File: src/rtl/shift_reg_pkg.sv
// shift_reg_pkg: shared FSM state type and shift-direction constants.
//   state_t   : IDLE (accepting commands) / SHIFT (multi-cycle shift running)
//   DIR_LEFT  : shift toward the MSB
//   DIR_RIGHT : shift toward the LSB
package shift_reg_pkg;
    typedef enum logic {IDLE, SHIFT} state_t;
    localparam logic DIR_LEFT  = 1'b1;
    localparam logic DIR_RIGHT = 1'b0;
endpackage

File: src/rtl/shift_reg_lr_core.sv
// shift_reg_lr_core: combinational single-bit left/right shift step.
//   data      in  : current register value
//   dir       in  : DIR_LEFT or DIR_RIGHT
//   fill      in  : bit entering the vacated position
//   next_data out : shifted value
//   out_bit   out : bit leaving the register (MSB for left, LSB for right)
module shift_reg_lr_core
    import shift_reg_pkg::*;
#(
    parameter int W = 8
) (
    input  logic [W-1:0] data,
    input  logic         dir,
    input  logic         fill,
    output logic [W-1:0] next_data,
    output logic         out_bit
);
    always_comb begin
        next_data = (dir == DIR_LEFT) ? {data[W-2:0], fill} : {fill, data[W-1:1]};
        out_bit   = (dir == DIR_LEFT) ? data[W-1] : data[0];
    end
endmodule

File: src/rtl/shift_reg_lr_load.sv
// shift_reg_lr_load: loadable register with multi-cycle left/right shift, one bit per clock.
//   clk, reset_n (sync, active-low)
//   cmd_valid/cmd_ready : command handshake, accepted only in IDLE
//   load, shift_left_right, data_in, shift_amt : command fields sampled at acceptance
//   serial_in  : fill bit, sampled on each shift edge
//   data_out, serial_out, busy, done : register, last bit out, shift running, completion pulse
//   Optional macro SHIFT_REG_ROTATE_EN adds input rotate (fill = outgoing bit).
module shift_reg_lr_load
    import shift_reg_pkg::*;
#(
    parameter int REG_WIDTH = 8,
    localparam int SHAMT_W = $clog2(REG_WIDTH) + 1
) (
    input  logic                 clk,
    input  logic                 reset_n,
    input  logic                 cmd_valid,
    output logic                 cmd_ready,
    input  logic                 load,
    input  logic                 shift_left_right,
    input  logic [REG_WIDTH-1:0] data_in,
    input  logic [SHAMT_W-1:0]   shift_amt,
    input  logic                 serial_in,
`ifdef SHIFT_REG_ROTATE_EN
    input  logic                 rotate,
`endif
    output logic [REG_WIDTH-1:0] data_out,
    output logic                 serial_out,
    output logic                 busy,
    output logic                 done
);
    state_t               state, state_next;
    logic [SHAMT_W-1:0]   count, amt_c;
    logic                 dir, fill, out_bit, accept;
    logic [REG_WIDTH-1:0] next_data;
`ifdef SHIFT_REG_ROTATE_EN
    logic                 rot;
`endif

    shift_reg_lr_core #(.W(REG_WIDTH)) u_core (
        .data      (data_out),
        .dir       (dir),
        .fill      (fill),
        .next_data (next_data),
        .out_bit   (out_bit)
    );

    always_comb begin
        cmd_ready = (state == IDLE);
        busy      = (state == SHIFT);
        accept    = cmd_valid && cmd_ready;
        amt_c     = (shift_amt > SHAMT_W'(REG_WIDTH)) ? SHAMT_W'(REG_WIDTH) : shift_amt;
`ifdef SHIFT_REG_ROTATE_EN
        // Outgoing bit is derived from data_out directly to keep the core free of a feedback path.
        fill = rot ? ((dir == DIR_LEFT) ? data_out[REG_WIDTH-1] : data_out[0]) : serial_in;
`else
        fill = serial_in;
`endif
        state_next = state;
        if (state == IDLE)
            state_next = (accept && !load && amt_c != '0) ? SHIFT : IDLE;
        else
            state_next = (count == SHAMT_W'(1)) ? IDLE : SHIFT;
    end

    always_ff @(posedge clk) begin
        if (!reset_n) state <= IDLE;
        else          state <= state_next;
    end

    always_ff @(posedge clk) begin
        if (!reset_n) begin
            data_out   <= '0;
            serial_out <= 1'b0;
            done       <= 1'b0;
            count      <= '0;
            dir        <= DIR_RIGHT;
`ifdef SHIFT_REG_ROTATE_EN
            rot        <= 1'b0;
`endif
        end else begin
            done <= 1'b0;
            if (state == SHIFT) begin
                data_out   <= next_data;
                serial_out <= out_bit;
                count      <= count - SHAMT_W'(1);
                done       <= (count == SHAMT_W'(1));
            end else if (accept) begin
                if (load) begin
                    data_out <= data_in;
                    done     <= 1'b1;
                end else begin
                    dir   <= shift_left_right;
                    count <= amt_c;
                    done  <= (amt_c == '0);
`ifdef SHIFT_REG_ROTATE_EN
                    rot   <= rotate;
`endif
                end
            end
        end
    end
endmodule
File: config.mk
export PLATFORM = ihp-sg13g2
export DESIGN_NAME = shift_reg_lr_load
export DESIGN_NICKNAME = d
export VERILOG_FILES = /design/src/rtl/shift_reg_pkg.sv /design/src/rtl/shift_reg_lr_core.sv /design/src/rtl/shift_reg_lr_load.sv
export SDC_FILE = /design/constraint.sdc
export NUM_CORES = 1
export LEC_CHECK = 0
export BUFFER_PORTS_ARGS = -buffer_cell sg13g2_buf_2
export CORE_UTILIZATION = 36
export CTS_BUF_LIST = sg13g2_buf_8
export DETAILED_ROUTE_END_ITERATION = 16
export PLACE_DENSITY_LB_ADDON = 0.3
export SYNTH_ARGS = -nofsm -noshare
export SYNTH_HDL_FRONTEND = slang
export SYNTH_SLANG_ARGS = --single-unit
File: constraint.sdc
create_clock -name clk -period 1.3 [get_ports clk]
set_clock_uncertainty 0.05 [all_clocks]
set_input_delay 0.195 -clock clk [delete_from_list [all_inputs] [get_ports clk]]
set_output_delay 0.195 -clock clk [all_outputs]
set_load 0.005 [all_outputs]
* Word-level counts from Yosys, hierarchy flattened *
Cells that the tools add are included.

operators by class
  $add $sub $neg = 1
  $mul = 0
  divide/modulo/power cells = 0
  $lt $le $gt $ge = 1
  equal/unequal tests = 2
  shifts and indexed selects = 0
  multiplexer cells = 15
  bitwise logic cells = 2
  reduce and logical (&&, ||, !) cells = 11

operators with widths
  cell                                                   count
  two-way mux 8 bit                                      4
  two-way mux 4 bit                                      4
  two-way mux 1 bit                                      7
  == test 4 x 1 -> 1 bit, second input constant          1
  > comparator 4 bit, second input constant              1
  zero test 4 bit                                        1
  AND reduction 2 bit                                    2
  nonzero test 2 bit                                     2
  nonzero test 4 bit                                     1
  subtractor 4 x 1 -> 4 bit, second input constant       1
  logical AND 1 bit                                      3
  AND reduction 3 bit                                    1
  inequality test 2 x 1 -> 1 bit, second input constant  1
  NOT 1 bit                                              2
  zero test 1 bit                                        1

word-level totals
  bits in registers = 16
  latch bits = 0
  RAM bits = 0
  ROM bits = 0
  output and inout port bits = 12
  logic and storage cells = 38
  memories kept = 0

* Longest topological paths before layout *
Gate-level depths: netlist of the first run.

  word-level depth = 6
  depth in mapped cells = 6

* Modules after synthesis *
Synthesis of the first run repeated with hierarchy kept, for this count alone.

unflattened totals
  cells, all modules = 103
  area total of the unflattened synthesis = 1863.4 µm²

modules (own cells, without submodules)
  module             times used  cells each  area each (µm²)  seq. area each (µm²)
  shift_reg_lr_load  1           93          1654.7           783.8
  shift_reg_lr_core  1           10          208.7            0.0

* Least setup slack after synthesis of the first run *
Ideal clock, no wire load.

  kind = in2reg
  from = input cmd_valid
  to = register dir
  arrival time = 0.683 ns
  slack = 0.451 ns
  stages on the path = 4
  path through = nor2b_2 and2_2 mux2_1 and2_1

on the way
  longest elaborated chain between the ends = 2

RTL lines
  item                                  RTL line                 text
  start, declared                       shift_reg_lr_load.sv:16  input logic cmd_valid,
  logical AND 1 bit                     shift_reg_lr_load.sv:50  accept = cmd_valid && cmd_ready;
  AND reduction 3 bit (no source line)  n/a
  end signal, assigned                  shift_reg_lr_load.sv:92  dir <= shift_left_right;
  end, declared                         shift_reg_lr_load.sv:33  logic dir, fill, out_bit, accept;

No other way between the ends.
A chain may end at the register's enable or synchronous reset.

* Final worst setup path of the first run *
  from = register state (netlist: busy)
  to = register data_out[4]

on the way
  longest elaborated chain between the ends = 4
  elaborated cells on any way between the ends = 6

RTL lines
  item                                  RTL line                 text
  start, declared                       shift_reg_lr_load.sv:31  state_t state, state_next;
  start signal, assigned                shift_reg_lr_load.sv:67  else state <= state_next;
  NOT 1 bit (no source line)            n/a
  logical AND 1 bit                     shift_reg_lr_load.sv:50
  nonzero test 2 bit (no source line)   n/a
  AND reduction 2 bit (no source line)  n/a
  end signal, assigned                  shift_reg_lr_load.sv:83  data_out <= next_data;
  end signal, assigned                  shift_reg_lr_load.sv:89  data_out <= data_in;
  end, declared                         shift_reg_lr_load.sv:26  output logic [REG_WIDTH-1:0] data_out,

Several ways; a longest one is shown, not always the timed one.

==> metrics.md, run 1 <==
| Metric | Value |
|---|---|
| Post-CTS Setup Inserts | 0 |
| Worst path max stage delay | 0.26 ns |
| Syn Area/Cell | 14.9 µm² |
| Sequential element share of the synthesized area | a little under half |
| Die Y | 104 µm |
| First-pass GRT wire length | 5.80 mm |
| Max Slew Vio Count | 0 |
| Slowest cell on the critical path | dfrbpq_1 |
| Synthesized instance count | 116 |
| Die area | between 10000 and 15000 µm² |
| Placed wire-length estimate | roughly 2.9 mm |
| Post-synth top cells | nand2_1 (19), o21ai_1 (17), dfrbpq_1 (16) |
| Post-synth cell types | 26 |
| Power per Cell Area | 605 nW/µm² |
| RSZ-0062 raised after global routing | false |
| Critical Path Start Type | flop |
| DR WL Metal3 | approximately 1.4 mm |
| Antenna Cells | 0 |
| Worst-path maximum fanout | 8 |
| Slew headroom | 89.4% |
| Area after DPL | 2070 µm² |
| Share of cells above drive strength 1 | between 20% and 30% |
| CP required | 1.26 ns |
| Fin area | 2190 µm² |
| Routed WL | about 3.5 mm |
| # rows | 17 |
| DRT antenna net count | 0 |
| Initial Utilization | 39.1% |
| DRT iter0 DRCs | 42 |
| Crit-path leading delay family | buffers and inverters |
| Drt pass-1 iters | 4 |
| Most frequent cell after synthesis | nand2_1 |
| DR DRC count | 0 |
| CTS tree | built |
| CTS root buf | buf_8 |
| Setup ws final | approximately 0.35 ns |
| Cell Chain, Critical Path | buf_2, buf_1, nand3_1, o21ai_1, o21ai_1 |
| Max-fanout violation count | 0 |
| IO buf count | 29 |
| Status | completed |
| Buffers and inverters on the worst path | 2 |
| Hold crit path type | input port to flop |
| Max Cap Viol | 0 |
| Final hold violations | 0 |
| Max Clock Freq | 1050 MHz |
| Resize count post-CTS | 0 |
| Cts hold-fix bufs | 0 |
| Synthesis-to-layout area growth | 27.1% |
| Crit end category | flop |
| Share of the synthesized area in the top cell type | between 40 and 50% |
| Die Wd | about 100 µm |
| Slew @ Worst Pin | around 0.27 ns |
| Vias | roughly 870 |
| # Taps | 0 |
| Metal2 Usage GRT | 13.2% |
| Metal2 WL | slightly above 2 mm |
| Max Buffers Root-to-Sink | 2 |
| Vias in the first global route | roughly 910 |
| Largest net degree at the start of global routing | 9 |
| Post-DR wirelength/cell | roughly 21 µm |
| Fillers | ~280 |
| Fin cells | 165 |
| DP Cell Count | between 150 and 200 |
| Final period util | 73.4% |
| Overall routing resource usage | 4.90% |
| Cts bufs inserted | 5 |
| RePlAce Congestion | about 0.47 |
| Metal4 WL | between 80 and 90 µm |
| Cell taking the most area after synthesis | dfrbpq_1 |
| Synth area leaders | dfrbpq_1 (45%), o21ai_1 (8.9%), nand2_1 (8.0%) |
| Worst vdd ir | roughly 0.0045 V |
| Routed vias/inst | 5.28 |
| CP dominant cell by count | o21ai_1 |
| Core area | about 4400 µm² |
| Power, Total | roughly 1.3 mW |
| Setup Slack @ Placement | 0.323 ns |
| Nets | approximately 190 |
| Yosys warning total | 1 |
| Crit path time final | approximately 0.95 ns |
| Global-route layer with the greatest usage | Metal2 |
| Synthesized flop and latch total | 16 |
| Num Clock Sinks | 16 |
| Gr ovfl total | 0 |
| Total negative slack | 0 ns |
| Htree depth | 2 |
| CP arrival | between 0.9 and 1 ns |
| Metal4 Usage GRT | 0% |
| I/O pins | 30 |
| Synth Flop Type | dfrbpq_1 |
| Netlist Area Pre-Place | around 1700 µm² |
| Metal3 Usage GRT | 7.17% |
| Initial antenna violation count | 0 |
| Leakage | roughly 150 nW |
| Crit Path Class | flop to flop |
| Reg clk slew, reported paths | 0.02 ns |
| Skew-Pair Late Insertion Delay | 0.14 ns |
| Count of final setup violators | 0 |
cell families (layout without fill, tap and decap cells):
group	after synthesis	after routing	synth area share (%)
AOI/OAI and AO/OA	27	27	14.5
xor gates and xnor gates	2	2	1.68
buffers and inverters	9	43	5.16
DFF	16	16	45.5
muxes	4	4	4.42
other	1	16	0.421
and+or+nand+nor	57	57	28.3
metal layers:
layer	part of all wire [%]	vias to the layer above
Metal5	0	-
Metal4	2.5	0
Metal3	39	18
Metal2	58	367
Metal1	-	487
sequential cells by signal, indices dropped and copies added (netlist names):
signal      cells
data_out        8
count           4
busy            1
dir             1
done            1
serial_out      1
cell usage in the layout, fill, tap and decap left out, types with 5 or more instances in the layout:
cell type / n
nand2_1: 19
nand2b_1: 9
nand3_1: 8
buf_2: 31
tiehi: 16
buf_8: 5
o21ai_1: 17
a21oi_1: 7
nor2_1: 7
dfrbpq_1: 16
final timing paths:
path | from | end | slack (ns) | depth (start not counted)
setup / recovery | busy | data_out[4] | 0.35 | 5
hold / removal | reset_n | dir | 0.20 | 2
setup reg to reg | busy | data_out[4] | 0.35 | 5
hold reg to reg | data_out[6] | data_out[6] | 0.26 | 2
worst register-to-register path, stage by stage, from the launching register on:
cell      delay [ns]
dfrbpq_1        0.26
buf_2           0.15
buf_1           0.13
nand3_1         0.09
o21ai_1         0.06
o21ai_1         0.07
cell type report:
type	count	area, µm²	share of cell area, %
Sequential cell	16	784	35.8
Tie cell	16	116	5.30
Clock buffer	5	118	5.39
Multi-Input combinational cell	90	844	38.5
Inverter	3	18.1	0.829
Timing Repair Buffer	35	310	14.2
power breakdown:
| group | internal, mW | switching [mW] |
|---|---|---|
| logic | 0.0833 | 0.0817 |
| clock network | 0.282 | 0.133 |
| registers | 0.720 | 0.0255 |
stage by stage:
stage,hold slack [ns],utilization [%]
floorplan,0.232,-
global placement,0.250,47.0
detailed placement,0.256,47.0
CTS,0.199,49.7
global route,0.210,49.7
finish,0.201,49.7
(Power assumes the default switching activity.)
==> run 2, diff against run 1 <==
ABC_AREA = 1   (was unset)
clock period = 1 ns   (was 1.3 ns; I/O delays follow)
==> run 2 against run 1 <==
  * Final cell count rose by 16%
  * Global-route usage fell by 0.054 points
  * Flip-flop and latch count did not move
  * Via count rose by 13%
  * Register-to-register slack got worse by 0.26 ns
  * Largest cell class unchanged
  * Highest routed layer unchanged
==> metrics.md, run 2 <==
| Metric | Value |
|---|---|
| Hold crit path type | input port to flop |
| Worst setup startpoint | busy |
| Num Clock Sinks | 16 |
| CP arrival | between 0.8 and 0.9 ns |
| Count of final setup violators | 0 |
| FF-to-FF path depth | 6 |
| Reg2reg end | dir |
| Max Cap Viol | 0 |
| Placed wire-length estimate | about 3.0 mm |
| Max Slew Vio Count | 0 |
| Cell taking the most area after synthesis | dfrbpq_1 |
| Metal4 WL | roughly 43 µm |
| Post-synth top cells | a21oi_1 (31), nand2_1 (22), o21ai_1 (17) |
| Overall routing resource usage | under 10% |
| Netlist Area Pre-Place | roughly 1800 µm² |
| Most frequent cells in the layout | buf_2 (32), a21oi_1 (31), nand2_1 (22), o21ai_1 (17), tiehi (16) |
| Total negative slack | 0 ns |
| Slew @ Worst Pin | roughly 0.23 ns |
| Cts bufs inserted | 5 |
| Initial antenna violation count | 0 |
| Antenna Cells | 0 |
| Worst-path maximum fanout | 6 |
| Die area | around 11000 µm² |
| Leakage | 166 nW |
| DR WL Metal3 | around 1.6 mm |
| Gr ovfl total | 0 |
| Most frequent cell after synthesis | a21oi_1 |
| DR DRC count | 0 |
| Post-DR wirelength/cell | slightly below 20 µm |
| Fillers | a little under 300 |
| Share of cells above drive strength 1 | around 22% |
| Max-fanout violation count | 0 |
| Nets | 211 |
| Core area | ~4800 µm² |
| Crit path time final | 0.918 ns |
| Vias in the first global route | 1048 |
| DRT antenna net count | 0 |
| RSZ-0062 raised after global routing | false |
| Synthesis-to-layout area growth | 27.8% |
| CP required | between 0.9 and 1 ns |
| Share of the synthesized area in the top cell type | a little over two fifths |
| First-pass GRT wire length | between 5 and 6 mm |
| Vias | around 1000 |
| Synth area leaders | dfrbpq_1 (44%), a21oi_1 (16%), nand2_1 (8.9%) |
| Worst vdd ir | ~0.0064 V |
| Setup ws final | approximately 0.08 ns |
| Crit Path Class | flop to flop |
| # rows | 18 |
| Internal | 1.41 mW |
| Max Clock Freq | 1090 MHz |
| Crit path to | dir |
| Yosys warning total | 1 |
| Final period util | between 90% and 100% |
| Reg power frac | approximately 55% |
| Power per Cell Area | 764 nW/µm² |
| Flip-flop count of the largest register after layout | 8 |
| DRT iter0 DRCs | 36 |
| Synth Flop Type | dfrbpq_1 |
| Post-synth cell types | 17 |
| CTS root buf | buf_8 |
| Drt pass-1 iters | 4 |
| Syn Area/Cell | between 10 and 15 µm² |
| Combinational share of power | between 10% and 20% |
| Metal2 WL | about 2.1 mm |
| FF-to-FF Start | busy |
| Synthesized flop and latch total | 16 |
| Crit end category | flop |
| Htree depth | 2 |
| Final hold violations | 0 |
| Reg clk slew, reported paths | 0.02 ns |
| IO buf count | 29 |
| Die Wd | 106 µm |
| Initial Utilization | a little under two fifths |
| Cts hold-fix bufs | 0 |
| Largest Register | data_out |
| Skew-Pair Late Insertion Delay | between 0.1 and 0.15 ns |
| Commonest non-fill, non-tap cell in the layout | buf_2 |
| Max Buffers Root-to-Sink | 2 |
| Critical Path Start Type | flop |
| Die Y | ~110 µm |
| Clock power share | 30.6% |
| Slew headroom | around nine tenths |
| Routed WL | around 3.7 mm |
| R2R setup slack | a little over 0.08 ns |
| # Taps | 0 |
| Biggest registers after layout | data_out x8, count x4 |
| Status | completed |
| Sequential element share of the synthesized area | ~44% |
| Setup Slack @ Placement | 0.0112 ns |
| Routed vias/inst | a little over 5 |
| Largest net degree at the start of global routing | 9 |
| CTS tree | built |
| Switching Share | between 10% and 20% |
| Psw | approximately 0.34 mW |
| I/O pins | 30 |
| Synthesized instance count | approximately 140 |
| RePlAce Congestion | a little under 0.5 |
-- run 2: cell types whose count changed after synthesis, sizes merged, moves of 4 or more --
cell    delta
a21oi     +24
inv       +15
nand2b     -9
and2       -4
mux2       -4
-- run 2: what timing repair did --
action / in CTS / in global routing
resized for setup: 0 / 1
setup endpoints to repair: 0 / 3
setup buffers: 0 / 1
-- run 2: logic make-up after synthesis --
kind of cell	synth area share (%)
flip-flops	43.6
AND/OR/NAND/NOR	21.1
AO/OA/AOI/OAI	24.2
other	0.404
buffers and inverters	10.6
-- run 2: area by class of cell --
| cell class | instances | area, µm² | share of cell area, % |
|---|---|---|---|
| Timing Repair Buffer | 40 | 348 | 15.2 |
| Tie cell | 16 | 116 | 5.06 |
| Sequential cell | 16 | 786 | 34.2 |
| Inverter | 18 | 112 | 4.90 |
| Clock buffer | 5 | 118 | 5.14 |
| Multi-Input combinational cell | 96 | 815 | 35.5 |
-- run 2: power groups by stage --
stage / Combinational, mW / Sequential (mW) / Clock [mW]
after CTS: 0.245 / 0.972 / 0.548
after detailed placement: 0.243 / 0.978 / 0
after floorplan: 0.158 / 0.970 / 0
final: 0.246 / 0.972 / 0.536
after global placement: 0.240 / 0.977 / 0
after global routing: 0.279 / 0.978 / 0.578
-- run 2: per-stage QoR --
step | instances | hold WS, ns | total power [mW] | instance area (µm²) | utilization, %
after floorplan | 152 | 0.187 | 1.13 | 1910 | -
after global placement | 185 | 0.267 | 1.22 | 2170 | 45.5
after detailed placement | 185 | 0.262 | 1.22 | 2170 | 45.5
after CTS | 190 | 0.144 | 1.76 | 2290 | 47.9
after global routing | 191 | 0.162 | 1.84 | 2300 | 48.1
final | 191 | 0.150 | 1.75 | 2300 | 48.1
-- run 2: layer usage --
metal / vias to the layer above / global-route usage [%] / part of all wire [%]
Metal1: 555 / - / -
Metal2: 423 / 12.2 / 56
Metal3: 8 / 7.75 / 42
Metal4: 0 / 0 / 1.2
Metal5: - / 0 / 0
-- run 2: worst min path at each step --
stage             from           to  cells past startpoint
5_1_grt        reset_n          dir                      3
3_3_place_gp       dir   serial_out                      2
4_1_cts        reset_n          dir                      3
6_report       reset_n          dir                      3
3_5_place_dp       dir   serial_out                      2
2_1_floorplan  reset_n  data_out[2]                      2
-- run 2: critical path, cell delays in order (launching register included) --
cell and delay (ns):
dfrbpq_2 0.21, inv_2 0.05, buf_1 0.13, nand3_1 0.13
buf_1 0.11, o21ai_1 0.08, a21oi_1 0.04
==> run 3, diff against run 2 <==
ABC_AREA = unset   (was 1)
clock period = 0.8 ns   (was 1 ns; I/O delays follow)
==> run 3 against run 2 <==
  * The flow now finishes with violations (negative setup slack)
  * Sequential power rose by 24%
  * First-iteration DRC count shrank 2.8%
  * Final cell count decreased by 6.8%
  * Flip-flop and latch count stayed put
  * Worst hold slack worse by 0.037 ns
  * Sequential share of layout area down 2.1 points
  * Setup slack worse by 0.086 ns
  * Die area down 2.7%
  * Utilization rose by 7.4 points
  * Critical endpoint unchanged
==> metrics.md, run 3 (same netlist as run 1, synthesis figures left out) <==
| Metric | Value |
|---|---|
| Max Slew Vio Count | 0 |
| Max Buffers Root-to-Sink | 2 |
| Setup ws final | -0.00454 ns |
| I/O pins | 30 |
| Synthesis-to-layout area growth | 42.2% |
| DP Cell Count | 165 |
| CP arrival | around 0.78 ns |
| Initial Utilization | between 30% and 40% |
| DRT iter0 DRCs | 35 |
| Routed vias/inst | 5.24 |
| CP required | just under 0.8 ns |
| Reg power frac | between 50 and 60% |
| Leakage | 138 nW |
| Crit Path Class | flop to flop |
| Setup Slack @ Placement | -0.0968 ns |
| CTS root buf | buf_8 |
| Flip-flop count of the largest register after layout | 8 |
| Worst-path maximum fanout | 5 |
| DRT antenna net count | 0 |
| DR DRC count | 0 |
| Combinational share of power | between 10% and 20% |
| Count of final setup violators | 1 |
| Core area | roughly 4400 µm² |
| Power, Total | between 2 and 2.5 mW |
| Hold crit path type | input port to flop |
| Final period util | 101% |
| Switching Share | between 10% and 20% |
| HP Start | reset_n |
| Reg clk slew, reported paths | approximately 0.030 ns |
| # Taps | 0 |
| Worst Hold Endpoint | dir |
| Overall routing resource usage | around 5.0% |
| Crit path time final | slightly above 0.8 ns |
| Routed WL | ~3.8 mm |
| Most frequent cells in the layout | buf_2 (30), nand2_1 (18), o21ai_1 (17), tiehi (16), dfrbpq_1 (14) |
| Slew @ Worst Pin | 0.122 ns |
| Cts hold-fix bufs | 0 |
| Num Clock Sinks | 16 |
| Htree depth | 2 |
| Largest net degree at the start of global routing | 9 |
| Fin cells | ~180 |
| Psw | between 0.4 and 0.5 mW |
| RSZ-0062 raised after global routing | true |
| Final hold violations | 0 |
| Die area | 10900 µm² |
| Internal | approximately 1.8 mW |
| Metal4 WL | between 100 and 150 µm |
| Crit end category | flop |
| Metal2 WL | 2.16 mm |
| Die Y | about 100 µm |
| Max-fanout violation count | 0 |
| RePlAce Congestion | approximately 0.5 |
| Skew-Pair Late Insertion Delay | ~0.14 ns |
| Max Cap Viol | 0 |
| Placed wire-length estimate | roughly 2.8 mm |
| Vias in the first global route | about 940 |
| Hold depth | 2 |
| Commonest non-fill, non-tap cell in the layout | buf_2 |
| Cts bufs inserted | 5 |
| Slew headroom | ~95% |
| Biggest registers after layout | data_out x8, count x4 |
| FF-to-FF path depth | 4 |
| Post-DR wirelength/cell | between 20 and 25 µm |
| Status | finished, violations left |
| Die Wd | around 100 µm |
| Largest Register | data_out |
| Worst vdd ir | between 0.005 and 0.006 V |
| IO buf count | 29 |
| Vias | just over 900 |
| First-pass GRT wire length | between 5 and 6 mm |
| Reg2reg end | dir |
| R2R setup slack | -0.005 ns |
| Nets | roughly 200 |
| Violated checks | negative setup slack |
| Critical Path Start Type | flop |
| Drt pass-1 iters | 4 |
| Power per Cell Area | just over 900 nW/µm² |
| Antenna Cells | 0 |
| FF-to-FF Start | busy |
| Initial antenna violation count | 0 |
| Top Metal Used | Metal4 |
| Clock power share | a little under a third |
| DR WL Metal3 | around 1.5 mm |
| # rows | 17 |
| Share of cells above drive strength 1 | 32.0% |
| CTS tree | built |
| Total negative slack | -0.00454 ns |
| Max Clock Freq | ~1200 MHz |
| Gr ovfl total | 0 |
-- run 3: power groups by stage --
stage	Clock (mW)	Sequential (mW)	Combinational, mW
2_1_floorplan	0	1.21	0.178
3_3_place_gp	0	1.21	0.286
3_5_place_dp	0	1.21	0.291
4_1_cts	0.729	1.21	0.308
5_1_grt	0.771	1.22	0.389
6_report	0.710	1.21	0.354
-- run 3: worst max path at each step --
stage,startpoint,endpoint,cells past startpoint
floorplan,busy,dir,5
global placement,cmd_valid,dir,5
detailed placement,cmd_valid,dir,5
CTS,busy,data_out[7],5
global route,count[1],count[2],4
finish,busy,dir,4
-- run 3: metal layers --
| metal | GRT usage [%] | up-vias |
|---|---|---|
| Metal3 | 7.67 | 24 |
| Metal1 | - | 511 |
| Metal4 | 0 | 0 |
| Metal2 | 13.1 | 397 |
| Metal5 | 0 | - |
-- run 3: final cells by class --
class,instances,area (µm²)
Multi-Input combinational cell,90,876
Sequential cell,16,787
Clock inverter,3,16.3
Tie cell,16,116
Fill cell,257,1960
Clock buffer,5,118
Inverter,3,21.8
Timing Repair Buffer,45,515
-- run 3: worst max-delay path: stages (launching register included) --
cell and delay, ns:
dfrbpq_2 0.22, inv_4 0.06, and2_2 0.13, mux2_1 0.16
and2_1 0.07
-- run 3: stage by stage --
stage,area (µm²),hold slack [ns],utilization (%)
2_1_floorplan,1840,0.157,-
3_3_place_gp,2130,0.247,48.3
3_5_place_dp,2130,0.254,48.3
4_1_cts,2330,0.108,52.8
5_1_grt,2450,0.108,55.6
6_report,2450,0.114,55.6
-- run 3: repair_timing --
| item | 4_1_cts | 5_1_grt |
|---|---|---|
| setup endpoints to repair | 11 | 12 |
| pin swaps | 0 | 6 |
| resized for setup | 7 | 11 |
| setup buffers | 1 | 4 |
